<file path="config.mk">
export PLATFORM = ihp-sg13g2
export DESIGN_NAME = dm_mm2s_reader
export DESIGN_NICKNAME = d
export VERILOG_FILES = /design/src/rtl/dso_dm_pkg.sv /design/src/rtl/dm_cmd_pack.sv /design/src/rtl/dm_mm2s_reader.sv
export SDC_FILE = /design/constraint.sdc
export NUM_CORES = 1
export LEC_CHECK = 0
export BUFFER_PORTS_ARGS = -buffer_cell sg13g2_buf_2
export CAP_MARGIN = 25
export CORE_UTILIZATION = 30
export CTS_BUF_LIST = sg13g2_buf_16
export DETAILED_ROUTE_END_ITERATION = 12
export PLACE_DENSITY = 0.71
export SYNTH_ARGS = -nofsm -noshare
export SYNTH_HDL_FRONTEND = slang
export SYNTH_HIERARCHICAL = 1
export SYNTH_SLANG_ARGS = --single-unit
</file>
<file path="constraint.sdc">
create_clock -name axi_aclk -period 1.27 [get_ports axi_aclk]
set_clock_uncertainty 0.2 [all_clocks]
set_input_delay 0.127 -clock axi_aclk [delete_from_list [all_inputs] [get_ports axi_aclk]]
set_output_delay 0.127 -clock axi_aclk [all_outputs]
set_load 0.05 [all_outputs]
</file>
<file path="src/rtl/dso_dm_pkg.sv">
// Shared DataMover definitions for the DSO capture (S2MM) and readback (MM2S) paths:
// reader FSM states, command/status field positions and error codes.
package dso_dm_pkg;

  typedef enum logic [2:0] {
    ST_IDLE,
    ST_WAIT,
    ST_CMD,
    ST_XFER,
    ST_STS,
    ST_ERROR
  } dm_state_e;

  localparam int unsigned DM_CMD_W      = 72;
  localparam int unsigned CMD_BTT_LSB   = 0;
  localparam int unsigned CMD_BTT_W     = 23;
  localparam int unsigned CMD_TYPE_BIT  = 23;
  localparam int unsigned CMD_EOF_BIT   = 30;
  localparam int unsigned CMD_ADDR_LSB  = 32;
  localparam int unsigned CMD_ADDR_W    = 32;
  localparam int unsigned CMD_TAG_LSB   = 64;
  localparam int unsigned CMD_TAG_W     = 4;

  localparam int unsigned STS_TAG_LSB    = 0;
  localparam int unsigned STS_TAG_W      = 4;
  localparam int unsigned STS_INTERR_BIT = 4;
  localparam int unsigned STS_DECERR_BIT = 5;
  localparam int unsigned STS_SLVERR_BIT = 6;
  localparam int unsigned STS_OKAY_BIT   = 7;

  localparam logic [2:0] ERR_NONE = 3'd0;
  localparam logic [2:0] ERR_SLV  = 3'd1;
  localparam logic [2:0] ERR_LEN  = 3'd2;
  localparam logic [2:0] ERR_TAG  = 3'd3;

endpackage

</file>
<file path="src/rtl/dm_cmd_pack.sv">
// Forms a 72-bit DataMover command word (INCR burst, DSA/DRR/reserved zero).
// Shared by the S2MM writer and the MM2S reader.
module dm_cmd_pack
  import dso_dm_pkg::*;
(
  input  logic [31:0]         addr_i,
  input  logic [22:0]         btt_i,
  input  logic [3:0]          tag_i,
  input  logic                eof_i,
  output logic [DM_CMD_W-1:0] cmd_o
);

  always_comb begin
    cmd_o = '0;
    cmd_o[CMD_BTT_LSB +: CMD_BTT_W]   = btt_i;
    cmd_o[CMD_TYPE_BIT]               = 1'b1;
    cmd_o[CMD_EOF_BIT]                = eof_i;
    cmd_o[CMD_ADDR_LSB +: CMD_ADDR_W] = addr_i;
    cmd_o[CMD_TAG_LSB +: CMD_TAG_W]   = tag_i;
  end

endmodule

</file>
<file path="src/rtl/dm_mm2s_reader.sv">
// MM2S ring-buffer reader: issues DataMover read commands behind the writer pointer,
// passes data through, checks status. Define DM_READER_TAG_CHECK_EN to verify status tags.
module dm_mm2s_reader
  import dso_dm_pkg::*;
#(
  parameter logic [31:0] BUF_BASE = 32'h0000_0000,
  parameter logic [31:0] BUF_SIZE = 32'h0010_0000,
  parameter int unsigned BTT      = 4096
) (
  input  logic                axi_aclk,
  input  logic                axi_aresetn,
  input  logic                start,
  input  logic                stop,
  input  logic [31:0]         wr_ptr,
  output logic                m_axis_cmd_tvalid,
  input  logic                m_axis_cmd_tready,
  output logic [DM_CMD_W-1:0] m_axis_cmd_tdata,
  input  logic                s_axis_data_tvalid,
  output logic                s_axis_data_tready,
  input  logic [127:0]        s_axis_data_tdata,
  input  logic                s_axis_data_tlast,
  input  logic                s_axis_sts_tvalid,
  output logic                s_axis_sts_tready,
  input  logic [7:0]          s_axis_sts_tdata,
  output logic                m_axis_tvalid,
  input  logic                m_axis_tready,
  output logic [127:0]        m_axis_tdata,
  output logic                m_axis_tlast,
  output logic [31:0]         rd_ptr,
  output logic                busy,
  output logic                err,
  output logic [2:0]          err_code
);

  localparam logic [31:0]    MASK      = BUF_SIZE - 32'd1;
  localparam int unsigned    NBEATS    = BTT / 16;
  localparam int unsigned    CW        = $clog2(NBEATS + 1);
  localparam logic [CW-1:0]  LAST_BEAT = CW'(NBEATS - 1);
  localparam logic [CW-1:0]  OVER_BEAT = CW'(NBEATS);

  dm_state_e     state_q;
  logic [31:0]   rd_ptr_q, rd_ptr_d, avail;
  logic [3:0]    tag_q;
  logic [CW-1:0] cnt_q;
  logic          stop_q, cmd_valid_q, xfer_q, sts_ready_q, busy_q, err_q;
  logic [2:0]    err_code_q;
  logic          beat, len_bad, sts_bad;
  logic [2:0]    sts_code;

  assign avail    = (wr_ptr - rd_ptr_q) & MASK;
  assign rd_ptr_d = (rd_ptr_q + 32'(BTT)) & MASK;
  assign beat     = xfer_q & s_axis_data_tvalid & m_axis_tready;
  // A beat past the expected count is an error even if it carries tlast.
  assign len_bad  = (cnt_q == OVER_BEAT) | (s_axis_data_tlast & (cnt_q != LAST_BEAT));

  always_comb begin
    sts_bad  = 1'b0;
    sts_code = ERR_NONE;
    if (s_axis_sts_tdata[STS_INTERR_BIT] | s_axis_sts_tdata[STS_DECERR_BIT] |
        s_axis_sts_tdata[STS_SLVERR_BIT] | ~s_axis_sts_tdata[STS_OKAY_BIT]) begin
      sts_bad  = 1'b1;
      sts_code = ERR_SLV;
    end
`ifdef DM_READER_TAG_CHECK_EN
    else if (s_axis_sts_tdata[STS_TAG_LSB +: STS_TAG_W] != tag_q) begin
      sts_bad  = 1'b1;
      sts_code = ERR_TAG;
    end
`endif
  end

`ifndef DM_READER_TAG_CHECK_EN
  logic unused_sts_tag;
  assign unused_sts_tag = ^s_axis_sts_tdata[STS_TAG_LSB +: STS_TAG_W];
`endif

  dm_cmd_pack u_cmd_pack (
    .addr_i (BUF_BASE + rd_ptr_q),
    .btt_i  (23'(BTT)),
    .tag_i  (tag_q),
    .eof_i  (1'b1),
    .cmd_o  (m_axis_cmd_tdata)
  );

  always_ff @(posedge axi_aclk or negedge axi_aresetn) begin
    if (!axi_aresetn) begin
      state_q     <= ST_IDLE;
      rd_ptr_q    <= '0;
      tag_q       <= '0;
      cnt_q       <= '0;
      stop_q      <= 1'b0;
      cmd_valid_q <= 1'b0;
      xfer_q      <= 1'b0;
      sts_ready_q <= 1'b0;
      busy_q      <= 1'b0;
      err_q       <= 1'b0;
      err_code_q  <= ERR_NONE;
    end else begin
      if (stop && state_q != ST_IDLE) stop_q <= 1'b1;
      unique case (state_q)
        ST_IDLE, ST_ERROR: begin
          if (start) begin
            state_q    <= ST_WAIT;
            rd_ptr_q   <= '0;
            tag_q      <= '0;
            err_q      <= 1'b0;
            err_code_q <= ERR_NONE;
            stop_q     <= 1'b0;
            busy_q     <= 1'b1;
          end else if (state_q == ST_ERROR && stop) begin
            state_q <= ST_IDLE;
            stop_q  <= 1'b0;
          end
        end
        ST_WAIT: begin
          if (stop_q || stop) begin
            state_q <= ST_IDLE;
            stop_q  <= 1'b0;
            busy_q  <= 1'b0;
          end else if (avail >= 32'(BTT)) begin
            state_q     <= ST_CMD;
            cmd_valid_q <= 1'b1;
          end
        end
        ST_CMD: begin
          if (m_axis_cmd_tready) begin
            state_q     <= ST_XFER;
            cmd_valid_q <= 1'b0;
            xfer_q      <= 1'b1;
            cnt_q       <= '0;
          end
        end
        ST_XFER: begin
          if (beat) begin
            if (len_bad) begin
              state_q    <= ST_ERROR;
              xfer_q     <= 1'b0;
              busy_q     <= 1'b0;
              err_q      <= 1'b1;
              err_code_q <= ERR_LEN;
            end else if (s_axis_data_tlast) begin
              state_q     <= ST_STS;
              xfer_q      <= 1'b0;
              sts_ready_q <= 1'b1;
            end else begin
              cnt_q <= cnt_q + 1'b1;
            end
          end
        end
        ST_STS: begin
          if (s_axis_sts_tvalid) begin
            sts_ready_q <= 1'b0;
            if (sts_bad) begin
              state_q    <= ST_ERROR;
              busy_q     <= 1'b0;
              err_q      <= 1'b1;
              err_code_q <= sts_code;
            end else begin
              state_q  <= ST_WAIT;
              rd_ptr_q <= rd_ptr_d;
              tag_q    <= tag_q + 4'd1;
            end
          end
        end
        default: state_q <= ST_IDLE;
      endcase
    end
  end

  assign m_axis_cmd_tvalid  = cmd_valid_q;
  assign s_axis_data_tready = xfer_q & m_axis_tready;
  assign m_axis_tvalid      = xfer_q & s_axis_data_tvalid;
  assign m_axis_tdata       = s_axis_data_tdata;
  assign m_axis_tlast       = xfer_q & s_axis_data_tlast;
  assign s_axis_sts_tready  = sts_ready_q;
  assign rd_ptr             = rd_ptr_q;
  assign busy               = busy_q;
  assign err                = err_q;
  assign err_code           = err_code_q;

endmodule

</file>
### Word-level counts from Yosys, hierarchy flattened

Cells that the tools add are included.

| cells by class | value |
|---|---|
| magnitude comparators | 1 |
| equal/unequal tests | 23 |
| multiplexer cells | 64 |
| bitwise gates (word level) | 10 |
| reductions and logical operators | 20 |
| $add $sub $neg | 4 |

Operator list:

| operator | count |
|---|---|
| 32-bit 2-to-1 mux | 3 |
| 32-bit case mux with 2 select lines | 1 |
| 3-bit 2-to-1 mux | 15 |
| 9-bit 2-to-1 mux | 4 |
| 1-bit 2-to-1 mux | 28 |
| 2-bit inequality test, second input constant | 13 |
| 20-bit by 13-bit adder with 20-bit output, second input constant | 1 |
| 20-bit by 13-bit >= comparator with 1-bit output, second input constant | 1 |
| 20-bit subtractor | 1 |
| 9-bit case mux with 2 select lines | 1 |
| 3-bit case mux with 5 select lines | 1 |
| 4-bit 2-to-1 mux | 3 |
| 4-bit AND reduction | 3 |
| 6-bit AND reduction | 2 |
| 5-bit AND reduction | 2 |
| 9-bit by 1-bit adder with 9-bit output, second input constant | 1 |
| 9-bit == test, second input constant | 1 |
| 3-bit inequality test, second input constant | 3 |
| 9-bit by 8-bit inequality test with 1-bit output, second input constant | 1 |
| 3-bit case mux with 3 select lines | 1 |
| 1-bit case mux with 2 select lines | 4 |
| 4-bit case mux with 2 select lines | 1 |
| 2-bit nonzero test | 4 |
| 7-bit AND reduction | 1 |
| other kinds (15) | 26 |

| word-level totals | value |
|---|---|
| output and inout port bits | 242 |
| bits of input ports | 177 |
| logic and storage cells | 133 |
| flip-flop bits (word level) | 57 |

### Longest topological paths before layout

Gate-level depths: netlist of run 1.

| logic depth | value |
|---|---|
| word-level depth | 7 |
| mapped depth | 8 |
| depth with buffers taken out | 5 |

### Cells and area by module

The synthesis of run 1 kept the hierarchy.

By module, submodules not included:

| module | times used | cells an instance | area an instance (µm²) | seq. area each (µm²) |
|---|---|---|---|---|
| dm_mm2s_reader | 1 | 403 | 4824.2 | 1567.6 |
| dm_cmd_pack | 1 | 74 | 537.1 | 0.0 |

### Least setup slack after synthesis of run 1

Ideal clock, no wire load.

| path | value |
|---|---|
| path type | register -> register |
| start | register rd_ptr_q[14] (netlist: rd_ptr[14]) |
| end | register state_q[0] |
| required time | 0.942 ns |
| setup slack | -0.053 ns |
| library setup time | 0.128 ns |
| cell stages (with the launch flop) | 6 |
| clock period less this slack | 1.323 ns |
| data arrival time | 0.995 ns |
| path buffers | 0 |
| cell sequence | dfrbpq_1 -> xnor2_1 -> nand4_1 -> nor4_2 -> or3_1 -> a22oi_1 |

| between the ends | value |
|---|---|
| longest elaborated chain between the ends | 4 |

RTL lines:

| item | line | source |
|---|---|---|
| from (decl) | dm_mm2s_reader.sv:42 | `logic [31:0] rd_ptr_q, rd_ptr_d, avail;` |
| from (signal assigned) | dm_mm2s_reader.sv:160 | `rd_ptr_q <= rd_ptr_d;` |
| 20-bit subtractor | dm_mm2s_reader.sv:50 | `assign avail = (wr_ptr - rd_ptr_q) & MASK;` |
| 20-bit by 13-bit >= comparator with 1-bit output | dm_mm2s_reader.sv:120 | `end else if (avail >= 32'(BTT)) begin` |
| 3-bit inequality test (no line) | n/a |  |
| 6-bit AND reduction (no line) | n/a |  |
| to (signal assigned) | dm_mm2s_reader.sv:117 | `state_q <= ST_IDLE;` |
| to (signal assigned) | dm_mm2s_reader.sv:121 | `state_q <= ST_CMD;` |
| to (signal assigned) | dm_mm2s_reader.sv:127 | `state_q <= ST_XFER;` |
| to (decl) | dm_mm2s_reader.sv:41 | `dm_state_e state_q;` |

Every way passes these cells.
A chain may end at the register's enable or synchronous reset.

### Final worst setup path of run 1

| path | value |
|---|---|
| start | register cnt_q[3] |
| end | register err_code_q[0] (netlist: err_code[0]) |

| between the ends | value |
|---|---|
| longest elaborated chain between the ends | 5 |
| elaborated cells on any way between the ends | 6 |
| those cells by class | eq/ne: 3; bitwise: 2; reduce/logical: 1 |

RTL lines:

| item | line | source |
|---|---|---|
| from (decl) | dm_mm2s_reader.sv:44 | `logic [CW-1:0] cnt_q;` |
| from (signal assigned) | dm_mm2s_reader.sv:146 | `cnt_q <= cnt_q + 1'b1;` |
| 9-bit by 8-bit inequality test with 1-bit output | dm_mm2s_reader.sv:54 | `assign len_bad = (cnt_q == OVER_BEAT) \| (s_axis_data_tlast & (cnt_q != LAST_BEAT));` |
| 1-bit AND | dm_mm2s_reader.sv:54 |  |
| 1-bit bitwise OR (*) | dm_mm2s_reader.sv:54 |  |
| 2-bit inequality test (no line) (*) | n/a |  |
| 6-bit AND reduction (no line) (*) | n/a |  |
| to (signal assigned) | dm_mm2s_reader.sv:157 | `err_code_q <= sts_code;` |
| to (decl) | dm_mm2s_reader.sv:46 | `logic [2:0] err_code_q;` |

Mark *: on every way between the ends. The rest lies on a longest branch, timed or not.

==> flow_results.org, run 1 <==
** Drt
- Detailed-route via count :: 2751
- Dividing the detail-routed wire length by the instance count gives 28.9 um.
- WL final :: 14200 um
- After detailed routing, the number of vias per cell comes to 5.59.
- Drt first-iter violations :: 235
- Remaining routing DRC violations :: 0
- Final antenna-violating net count :: 0
- Iteration count of the initial detailed-routing pass :: 4

** Clock network
- TritonCTS clock tree :: built
- Clock-pin slew was measured on the worst setup and hold paths at about 0.020 ns.
- The root buffer cell chosen for the clock tree is sg13g2_buf_16.
- The tree built by TritonCTS fans out to 32 sinks.
- The clock reaches the later pin of the worst-skew pair after ~0.16 ns.
- In this run the number of H-tree levels came out at 3.
- Buffers from clock root to sink, at most :: 2
- The number of clock buffers added by TritonCTS is 9.

** GRT
- Number of antenna violations at the first check in global routing :: 0
- In the global route stage, overall resource usage came out at 6.40%.
- Number of global-route vias before repair :: between 2k and 3k
- Largest net degree at the start of global routing :: 9
- The first global-routing pass estimated 20100 um of wire.
- For this run the aggregate overflow at the end of global routing stands at 0.

** Die
- Vertical die dimension :: 169 um
- Die outline area :: 28500 um2
- Starting density of the core :: 31.4%
- 419 I/O pins were placed.
- The core region is 17100 um2.
- The design received a total of 0 well taps at floorplan.
- Site Rows :: 34
- The floorplan step set the die width to approximately 170 um.

** Logic synthesis
- Synthesis handed over a netlist of 477 instances.
- Yosys top cell area share :: 30.6%
- Summed instance area of the synthesized netlist :: 5360 um2
- By area the synthesized netlist is led by sg13g2_buf_1, sg13g2_dfrbpq_1, sg13g2_o21ai_1, sg13g2_nand2_1, sg13g2_nor2_1.
- Count of synthesis-stage warnings from yosys :: 4
- Post-Syn Area per Cell :: 11.2 um2
- Counting distinct cell types in the post-synthesis netlist gives 34.
- Largest area contributor in the synthesized netlist :: sg13g2_buf_1
- Among all flip-flop cells after synthesis, the most frequent one is sg13g2_dfrbpq_1.
- After synthesis, flip-flops and latches occupy between 20% and 30% of the total area.
- sg13g2_buf_1 is the most common cell in the netlist.
- In the synthesized netlist, the cells that appear most often are sg13g2_buf_1, sg13g2_dfrbpq_1, sg13g2_o21ai_1, sg13g2_nand2_1, sg13g2_nor2_1.
- Post-synthesis register bit count :: 32

** Critical path
- STA classifies the critical path startpoint as a flop.
- The largest single stage delay on the critical path is 0.19 ns.
- Broken down by cell family, the worst path's largest delay share belongs to simple AND/OR/NAND/NOR gates.
- Element type at the critical path end :: flop
- Among all stages on the critical path, the largest delay is contributed by sg13g2_dfrbpq_2.
- Cells along the critical path :: nor4_2 -> nand4_1 -> buf_2 -> a21oi_2 -> buf_1 -> a21oi_2 -> or3_1
- The critical path is of the reg2reg type.
- Critical path fanouts, max :: 5
- Data on the critical path is required at its endpoint by 1.11 ns.
- The number of buffers and inverters on the critical path is 2.
- Critical Path AT :: 1.21 ns
- Among the stages of the critical path, the cell type that occurs most often is sg13g2_a21oi_2.

** STA
- Slew at the pin with the worst max-slew slack :: 0.236 ns
- Remaining max-slew budget at the tightest pin :: around nine tenths
- RSZ-0062 raised after global routing :: true
- Setup violations remaining at the end of the flow were counted as 14.
- Worst Setup Slack, final :: -0.0953 ns
- Fmax :: between 0.7 and 0.8 GHz
- After layout, the minimum clock period comes to 1.37 ns.
- After layout, the worst path uses 108% of the clock period.
- Number of hold violations in the final report :: 0
- Final number of max-transition violations :: 0
- Max-fanout violation count :: 0

** Power
- Power spread over the standard cell area amounts to 830 nW/um2.
- Worst VDD drop :: 19.5 mV
- Leakage power figure :: 718 nW
- Total power :: ~0.005 W

** Placed design
- HPWL after detailed placement :: 11000 um
- The congestion estimate from routability-driven global placement came to 0.572.
- In this run the tool buffered the top-level ports with 49 buffer cells.
- Worst-case setup slack after placement :: -0.129 ns

** Final layout
- Cells with a size suffix above 1 make up roughly a quarter of the layout.
- In the final layout, the multi-input gates occupy 2030 um2.
- The number of antenna diodes in the final layout is 0.
- Nets :: between 600 and 700
- The area growth from synthesis to layout is 13.9%.
- Fill cells in the final layout number 1126.
- Flip-flop and latch area :: 1590 um2

** Outcome
- The run finished, with violations left.
- The final reports fail on setup timing.

** Hold path
- Class of the tightest hold or removal check :: in2reg

** Job
- Max-cap violations in this run came to 0.
where the power goes:
part           internal [W]  total [W]  switching (W)
Combinational      0.000678    0.00186        0.00118
Sequential          0.00166    0.00178       0.000126
Clock               0.00104    0.00143       0.000386
Total               0.00338    0.00507        0.00169
flip-flops by register name (all words and copies together), names as in the netlist, 2 cells and up:
name,cells
cnt_q,9
err_code,2
rd_ptr,8
state_q,3
tag_q,4
logic make-up after synthesis:
family                    Yosys count  synth area share [%]
other                               4                 0.541
muxes                               4                  1.35
DFF                                32                  29.2
buffers and inverters             248                  34.3
and+or+nand+nor                   120                  20.9
AOI/OAI and AO/OA                  59                  10.9
xor gates and xnor gates           10                  2.71
worst reg2reg max path: cells and delay by family (launching register included):
kind / cells / stage delay (ns)
and+or+nand+nor: 3 / 0.44
buffers and inverters: 2 / 0.23
DFF: 1 / 0.19
AOI/OAI and AO/OA: 2 / 0.18
path summary, 6_finish.rpt:
path	start	depth (start not counted)	end	slack, ns
setup / recovery	cnt_q[3]$_DFFE_PN0P_	7	err_code[0]$_DFFE_PN0P_	-0.1
hold / removal	s_axis_sts_tvalid	3	s_axis_sts_tready$_DFFE_PN0P_	0.01
setup reg to reg	cnt_q[3]$_DFFE_PN0P_	7	err_code[0]$_DFFE_PN0P_	-0.1
hold reg to reg	s_axis_sts_tready$_DFFE_PN0P_	2	s_axis_sts_tready$_DFFE_PN0P_	0.09
max in group asynchronous	axi_aresetn	2	tag_q[0]$_DFFE_PN0P_	0.53
min in group asynchronous	axi_aresetn	1	cnt_q[8]$_DFFE_PN0P_	0.03
placed cells by master (no fill, tap or decap), drive strengths merged, types with 6 or more instances in the layout:
cell | Yosys | routed
a22oi | 8 | 8
o21ai | 28 | 28
dfrbpq | 32 | 32
buf | 236 | 162
nor3 | 6 | 6
tielo | 2 | 82
nand4 | 6 | 6
nand2 | 21 | 21
nor2 | 19 | 19
xnor2 | 8 | 8
inv | 12 | 18
nand3 | 15 | 15
and2 | 15 | 15
a21oi | 17 | 17
nand2b | 11 | 11
per-layer routing:
layer	vias up	GRT usage, %	wire length (um)
Metal2	1288	15.4	6890
Metal4	0	1.95	1360
Metal5	-	0	0
Metal1	1303	-	-
Metal3	160	9.18	5970
cell type report:
type	instances	share of cell area (%)
multi-input combinational	193	33.3
clock buffer	9	6.69
clock inverter	6	0.535
tie	85	10.1
timing repair buffer	155	22.2
inverter	12	1.07
sequential	32	26.1
metrics by stage:
| step | setup TNS, ns | cells | hold slack (ns) | utilization (%) | area, um2 |
|---|---|---|---|---|---|
| floorplan | -0.0190 | 558 | 0.00577 | - | 5980 |
| global placement | -1.31 | 444 | 0.0542 | 30.4 | 5190 |
| detailed placement | -2.03 | 444 | 0.0542 | 30.4 | 5190 |
| CTS | -0.114 | 477 | 0.00389 | 34.4 | 5870 |
| global route | -1.87 | 492 | 0.0164 | 35.7 | 6110 |
| finish | -0.476 | 492 | 0.0145 | 35.7 | 6110 |
what timing repair did:
item,4_1_cts,5_1_grt
setup endpoints to repair,27,31
resized for setup,22,31
pin swaps,17,17
setup buffers,16,16
hold endpoints to repair,2,0
hold buffers,2,0
gates cloned,0,0
(Power assumes the default switching activity.)
==> inputs of run 2 (changes only) <==
--- a/config.mk
+++ b/config.mk
@@ -7,10 +7,10 @@
 export LEC_CHECK = 0
 export BUFFER_PORTS_ARGS = -buffer_cell sg13g2_buf_2
 export CAP_MARGIN = 25
-export CORE_UTILIZATION = 30
+export CORE_UTILIZATION = 32
 export CTS_BUF_LIST = sg13g2_buf_16
 export DETAILED_ROUTE_END_ITERATION = 12
-export PLACE_DENSITY = 0.71
+export PLACE_DENSITY = 0.75
 export SYNTH_ARGS = -nofsm -noshare
 export SYNTH_HDL_FRONTEND = slang
 export SYNTH_HIERARCHICAL = 1
==> run 2 against run 1 <==
Compared with the run above:
- largest cell class unchanged
- the run still ends with setup timing unresolved
- design area is 1.5% lower
- count of clock-buffer cells in the layout stayed put
- sequential cell count stayed put
- combinational power is 3% lower
- final cell count is 3.3% lower
- critical endpoint is now state_q[1]$_DFFE_PN0P_
- critical path depth is 1 lower
- largest power group unchanged
- via count is 1.5% lower
==> flow_results.org, run 2 (synthesis gave the netlist of run 1 again) <==
** Outcome
- The run finished, with violations left.
- Violated checks :: setup timing

** GRT
- Number of antenna violations at the first check in global routing :: 0 (unchanged)
- The total congestion overflow after global routing is 0 (unchanged).
- The total routing resource utilization after global routing is 6.40% (about the same).
- Largest net degree at the start of global routing :: 9 (unchanged)
- Wire length of the first global-routing pass :: 19300 um (-4.2%)
- Number of global-route vias before repair :: 2706 (+0.82%)

** Clock network
- Post-CTS clock slew at the launch and capture registers of the worst setup and hold paths :: 0.02 ns (about the same)
- The clock net sink count is 32 (unchanged).
- TritonCTS built the clock tree.
- The maximum clock path buffer count is 2 (unchanged).
- The number of clock buffers inserted by TritonCTS was 9 (unchanged).
- Number of H-tree levels :: 3 (unchanged)
- Insertion delay to the later sink of the worst-skew pair :: 0.16 ns (about the same)
- Cell at the root of the clock tree :: sg13g2_buf_16

** Die
- The area enclosed by the die boundary is 27000 um2 (-5.0%).
- Number of tapcells :: 0 (unchanged)
- Starting density of the core :: 33.3% (+1.9 points)
- The placement row count is 33 (-2.9%).
- Width of the chip :: 164 um (-2.5%)
- The number of primary I/O pins came to 419 (unchanged).
- Core area :: 16100 um2 (-5.7%)
- Vertical die dimension :: 164 um (-2.5%)

** STA
- The pin slew with the least headroom to its limit is 0.245 ns (+0.00957 ns).
- The number of setup violations in the final report is 21 (+7).
- The relative max-transition margin is 90.2% (-0.38 points).
- Number of hold violations in the final report :: 0 (unchanged)
- The number of max-slew violations in the final report is 0 (unchanged).
- Fmax :: 0.740 GHz (+1.1%)
- Worst Setup Slack, final :: -0.0810 ns (+0.0143 ns)
- Setup repair after global routing could not meet its margin everywhere.
- Crit share post-route :: 106% (-1.1 points)
- Clock period minus worst slack :: 1.35 ns (-0.0143 ns)
- Hold slack :: 0.0215 ns (+0.00693 ns)
- Max-fanout violation count :: 0 (unchanged)

** Drt
- The number of antenna-violating nets in the routed design is 0 (unchanged).
- Drt first-iter violations :: 221 (-6.0%)
- The via count was 2710 (-1.5%).
- Wire length per cell after detailed routing :: 28.5 um (-1.3%)
- The number of optimization iterations in the first detailed-route pass was 4 (unchanged).
- The per-cell via count in the routed design is 5.69 (+1.8%).
- WL final :: 13600 um (-4.5%)
- The count of unresolved DRC violations after routing was 0 (unchanged).

** Critical path
- The data required time at the worst endpoint was 1.10 ns (about the same).
- Top cell by count, worst path :: sg13g2_o21ai_1
- Crit-path slowest cell :: sg13g2_nand4_1
- Largest incremental delay on the critical path :: 0.21 ns (+0.02 ns)
- Cells along the critical path :: nor4_2 -> nand4_1 -> a21o_1 -> buf_1 -> o21ai_1 -> o21ai_1
- The worst setup path is of the reg2reg kind.
- Critical path fanouts, max :: 4 (-1)
- Grouping stages by cell kind, the critical path spends the most delay in compound AO/OA/AOI/OAI gates.
- STA classifies the critical path endpoint as a flop.
- Startpoint class of the critical path :: flop
- Buffer and inverter count on the worst path :: 1 (-1)
- The signal arrival time at the worst endpoint was 1.18 ns (-0.03 ns).

** Power
- The peak supply drop came to 23.3 mV (+19%).
- The power density over the cells was 827 nW/um2 (-0.40%).
- Relative contribution of the clock network to total power :: 28.1% (about the same)
- Total net switching power :: 0.00164 W (-2.9%)
- The cell-internal power came to 0.00333 W (-1.4%).
- Share of total power in sequential cells :: 35.6% (+0.4 points)
- The switching share of power is 33.0% (-0.33 points).
- Portion of total power attributed to combinational logic :: 36.3% (-0.4 points)
- Leakage power figure :: 671 nW (-6.5%)
- The total power of the final layout was 0.00497 W (-1.9%).

** Hold path
- Class of the tightest hold or removal check :: in2async

** Placed design
- The number of buffer cells added on primary ports is 49 (unchanged).
- Final weighted congestion in routability-driven placement :: 0.536 (-6.2%)
- The detailed-placement wirelength estimate was 10700 um (-3.0%).
- The cell count after placement was 449 (+1.1%).
- The worst slack at placement was -0.122 ns (+0.00682 ns).

** Final layout
- The count of antenna diodes in the layout is 0 (unchanged).
- The utilization after layout came to 37.3% (+1.6 points).
- Most common cell after layout, fill and taps aside :: sg13g2_tielo
- Max FFs per register :: 9 (unchanged)
- In the layout the commonest cells are sg13g2_tielo, sg13g2_buf_1, sg13g2_buf_2.
- Ranked by flip-flop count, first place goes to cnt_q.
- Compared with the post-synthesis result, the final layout area differs by 12.1%.
- Nets :: 652 (-2.0%)
- Layout Cells excl Fill :: 476 (-3.3%)
- The ratio of cells with drive above 1 in the final layout came to 24.4% (-1.2 points).

** Job
- The reported max-cap violation count came to 0 (unchanged).
-- run 2: stage by stage --
stage | area (um2) | setup TNS [ns]
after global placement | 5230 | -0.971
final | 6010 | -0.723
after CTS | 5810 | -0.156
after global routing | 6010 | -2.51
after detailed placement | 5230 | -1.26
after floorplan | 5980 | -0.0190
-- run 2: power groups by stage --
stage | Clock, W | Combinational [W] | Sequential, W
floorplan | 0 | 0.00153 | 0.00188
global placement | 0 | 0.00156 | 0.00177
detailed placement | 0 | 0.00159 | 0.00177
CTS | 0.00141 | 0.00165 | 0.00177
global route | 0.00146 | 0.00195 | 0.00180
finish | 0.00139 | 0.00180 | 0.00177
-- run 2: area by class of cell --
type / count / area [um2]
fill: 1018 / 10100
tie: 85 / 617
clock buffer: 9 / 408
timing repair buffer: 142 / 1290
multi-input combinational: 193 / 2020
inverter: 12 / 67.1
clock inverter: 3 / 16.3
sequential: 32 / 1590
-- run 2: repair_timing --
action,CTS,global route
pin swaps,15,26
resized for setup,13,32
setup buffers,5,9
hold buffers,4,0
setup endpoints to repair,28,31
endpoints found under the hold margin,3,0
-- run 2: path summary, 6_finish.rpt --
check | startpoint | end | slack [ns] | depth (start not counted)
worst max-delay path | cnt_q[3]$_DFFE_PN0P_ | state_q[1]$_DFFE_PN0P_ | -0.08 | 6
worst min-delay path | axi_aresetn | cnt_q[5]$_DFFE_PN0P_ | 0.02 | 1
worst max register to register | cnt_q[3]$_DFFE_PN0P_ | state_q[1]$_DFFE_PN0P_ | -0.08 | 6
worst min register to register | m_axis_cmd_tvalid$_DFFE_PN0P_ | m_axis_cmd_tvalid$_DFFE_PN0P_ | 0.08 | 2
max in group asynchronous | axi_aresetn | rd_ptr[14]$_DFFE_PN0P_ | 0.53 | 2
min in group axi_aclk | s_axis_data_tdata[120] | m_axis_tdata[120] | 0.05 | 0
-- run 2: metal layers --
metal / global-route usage (%) / wire [um]
Metal2: 15.2 / 6730
Metal3: 9.53 / 5640
Metal4: 1.69 / 1200
Metal5: 0 / 0
==> inputs of run 3 (changes only) <==
--- a/config.mk
+++ b/config.mk
@@ -5,7 +5,7 @@
 export SDC_FILE = /design/constraint.sdc
 export NUM_CORES = 1
 export LEC_CHECK = 0
-export BUFFER_PORTS_ARGS = -buffer_cell sg13g2_buf_2
+export BUFFER_PORTS_ARGS = -buffer_cell sg13g2_buf_4
 export CAP_MARGIN = 25
 export CORE_UTILIZATION = 32
 export CTS_BUF_LIST = sg13g2_buf_16
==> run 3 against run 2 <==
Compared with the run above:
- the flow still finishes with violations (setup timing)
- sequential cell count did not move
- critical path depth rose by 1
- final cell count rose by 2.9%
- routed wire length rose by 5.7%
- combinational power rose by 7%
- critical endpoint is now state_q[2]$_DFFE_PN0P_
- largest cell class unchanged
==> flow_results.org, run 3 (synthesis gave the netlist of run 1 again) <==
** Clock network
- Insertion delay to the later sink of the worst-skew pair :: 0.16 ns (about the same)
- Cell at the root of the clock tree :: sg13g2_buf_16
- The clock transition at the registers of the reported paths is 0.02 ns (about the same).
- Number of H-tree levels :: 3 (unchanged)
- The number of clock buffers inserted by TritonCTS was 9 (unchanged).
- Number of sinks handled by clock tree synthesis :: 32 (unchanged)
- The maximum clock path buffer count came to 2 (unchanged).
- TritonCTS built the clock tree.

** Critical path
- The worst setup path is launched from a flop.
- Crit path max-delay family :: simple AND/OR/NAND/NOR gates
- The critical path goes through nor4_2 -> nand4_1 -> nor4_2 -> buf_2 -> buf_1 -> o21ai_1 -> nand3_1.
- The largest driver fanout on the critical path is 6 (+2).
- In this design, the critical path's most frequently occurring cell is sg13g2_nor4_2.
- The worst setup path is of the reg2reg kind.
- Crit-path slowest cell :: sg13g2_nand4_1
- Worst path required time :: 1.11 ns (about the same)
- The biggest cell delay along the critical path came to 0.21 ns (about the same).
- The worst setup path is captured at a flop.
- Buffer and inverter count on the worst path :: 2 (+1)
- Critical Path AT :: 1.20 ns (+0.02 ns)

** STA
- Setup repair after global routing could not meet its margin everywhere.
- Remaining max-slew budget at the tightest pin :: 91.0% (+0.79 points)
- Clock period minus worst slack :: 1.36 ns (+0.00924 ns)
- The pin slew with the least headroom to its limit is 0.226 ns (-0.0198 ns).
- The fmax is 0.735 GHz (-0.68%).
- The number of setup violations in the final report came to 22 (+4.8%).
- The max-fanout violation count came to 0 (unchanged).
- Number of hold violations in the final report :: 0 (unchanged)
- Crit share post-route :: 107% (+0.73 points)
- The number of max-slew violations in the final report is 0 (unchanged).
- Worst Setup Slack, final :: -0.0903 ns (-0.00924 ns)

** Final layout
- More flip-flops sit in one register than any other, and that register is cnt_q.
- Max FFs per register :: 9 (unchanged)
- Leaving out fill and tap cells, the most frequent cells in the layout are sg13g2_tielo, sg13g2_buf_1, sg13g2_buf_4.
- Area growth from synthesis to layout :: 19.1%
- The count of placed standard cells in the final layout, fillers left out is 490 (+2.9%).
- The count of antenna diodes in the layout came to 0 (unchanged).
- Nets :: 662 (+1.5%)
- Share of layout cells above drive strength 1 :: 24.5% (+0.12 points)
- The library cell used most frequently in the layout, excluding fill and tap cells, is sg13g2_tielo.

** Power
- Total power :: 0.00514 W (+3.4%)
- The power density over the cells came to 805 nW/um2 (-2.7%).
- The cell leakage power is 655 nW (-2.4%).
- The peak supply drop was 4.94 mV (-79%).

** Hold path
- In this run the worst hold path is classified as in2out.

** Placed design
- Final weighted congestion in routability-driven placement :: 0.536 (about the same)
- HPWL after detailed placement :: 10700 um (+0.71%)
- Input/output buffers :: 49 (unchanged)
- Cell total after placement :: 446 (-0.67%)
- Worst-case setup slack after placement :: -0.0746 ns (+0.0477 ns)

** GRT
- In this run the most used layer during global routing was Metal2.
- The via count of the first global-routing pass came to 2705 (-0.037%).
- Wire length of the first global-routing pass :: 19400 um (+0.63%)
- The routing usage on Metal4 came to 1.64% (-0.051 points).
- The initial antenna violation count came to 0 (unchanged).
- Total routing resource utilization after global routing :: 6.49% (+0.089 points)
- Metal3 layer usage reported by global route :: 9.38% (-0.16 points)
- Largest net degree at the start of global routing :: 9 (unchanged)
- The total congestion overflow after global routing is 0 (unchanged).
- The Metal2 track utilization from global routing is 15.8% (+0.66 points).

** Die
- The die extent in x was 164 um (unchanged).
- The vertical die dimension came to 164 um (unchanged).
- The number of primary I/O pins came to 419 (unchanged).
- Number of tapcells :: 0 (unchanged)
- Core area :: 16100 um2 (unchanged)
- The area enclosed by the die boundary was 27000 um2 (unchanged).
- The starting density of the core came to 33.3% (unchanged).
- Site Rows :: 33 (unchanged)

** Outcome
- The run finished, with violations left.
- The checks that failed: setup timing.

** Drt
- The number of DRC markers in iteration 0 was 245 (+11%).
- Final antenna-violating net count :: 0 (unchanged)
- Drt via density :: 5.73 (+0.58%)
- Detailed-route via count :: 2806 (+3.5%)
- The routed wire length per instance is 29.3 um (+2.6%).
- Remaining routing DRC violations :: 0 (unchanged)
- The number of optimization iterations in the first detailed-route pass is 4 (unchanged).
- WL final :: 14300 um (+5.7%)

** Job
- Max-cap viol count :: 0 (unchanged)
[run 3: changes by cell type in the layout (fill, tap and decap cells not counted), sizes merged]
cell	delta
buf	+9
inv	+4
dlygate4sd3	+1
[run 3: repair_timing]
item	CTS	global route
resized for setup	17	31
setup buffers	10	18
pin swaps	11	30
hold buffers	5	0
setup endpoints to repair	26	31
endpoints found under the hold margin	6	0
[run 3: cell type report]
type                            instances  area, um2
Clock buffer                            9        408
Clock inverter                          7       38.1
Fill cell                             986       9720
Inverter                               12       65.3
Multi-Input combinational cell        193       2020
Sequential cell                        32       1590
Tie cell                               85        617
Timing Repair Buffer                  152       1650
[run 3: final timing paths]
| kind | startpoint | to | slack (ns) | depth (start not counted) |
|---|---|---|---|---|
| worst min-delay path | s_axis_data_tdata[120] | m_axis_tdata[120] | 0.05 | 0 |
| worst max-delay path | state_q[1]$_DFFE_PN0P_ | state_q[2]$_DFFE_PN0P_ | -0.09 | 7 |
| worst max register to register | state_q[1]$_DFFE_PN0P_ | state_q[2]$_DFFE_PN0P_ | -0.09 | 7 |
| worst min register to register | m_axis_cmd_tvalid$_DFFE_PN0P_ | m_axis_cmd_tvalid$_DFFE_PN0P_ | 0.09 | 2 |
| max in group asynchronous | axi_aresetn | busy$_DFFE_PN0P_ | 0.22 | 3 |
| min in group asynchronous | axi_aresetn | cnt_q[0]$_DFFE_PN0P_ | 0.36 | 2 |
[run 3: stage by stage]
step           util (%)  hold WS, ns  instance area, um2  setup TNS (ns)
2_1_floorplan         -      0.00577                5980         -0.0190
3_3_place_gp       34.0       0.0542                5470          -0.683
3_5_place_dp       34.0       0.0542                5470           -1.06
4_1_cts            38.2       0.0542                6150        -0.00168
5_1_grt            39.6       0.0543                6380           -2.57
6_report           39.6       0.0540                6380          -0.729
[run 3: layer usage]
layer,vias up,wire (um)
Metal3,197,5840
Metal5,-,9
Metal4,4,1450
Metal1,1297,-
Metal2,1308,7050
[run 3: report_power, final]
part | internal (W) | switching [W]
Clock | 0.00104 | 0.000385
Sequential | 0.00166 | 0.000137
Combinational | 0.000743 | 0.00117
Total | 0.00344 | 0.00170
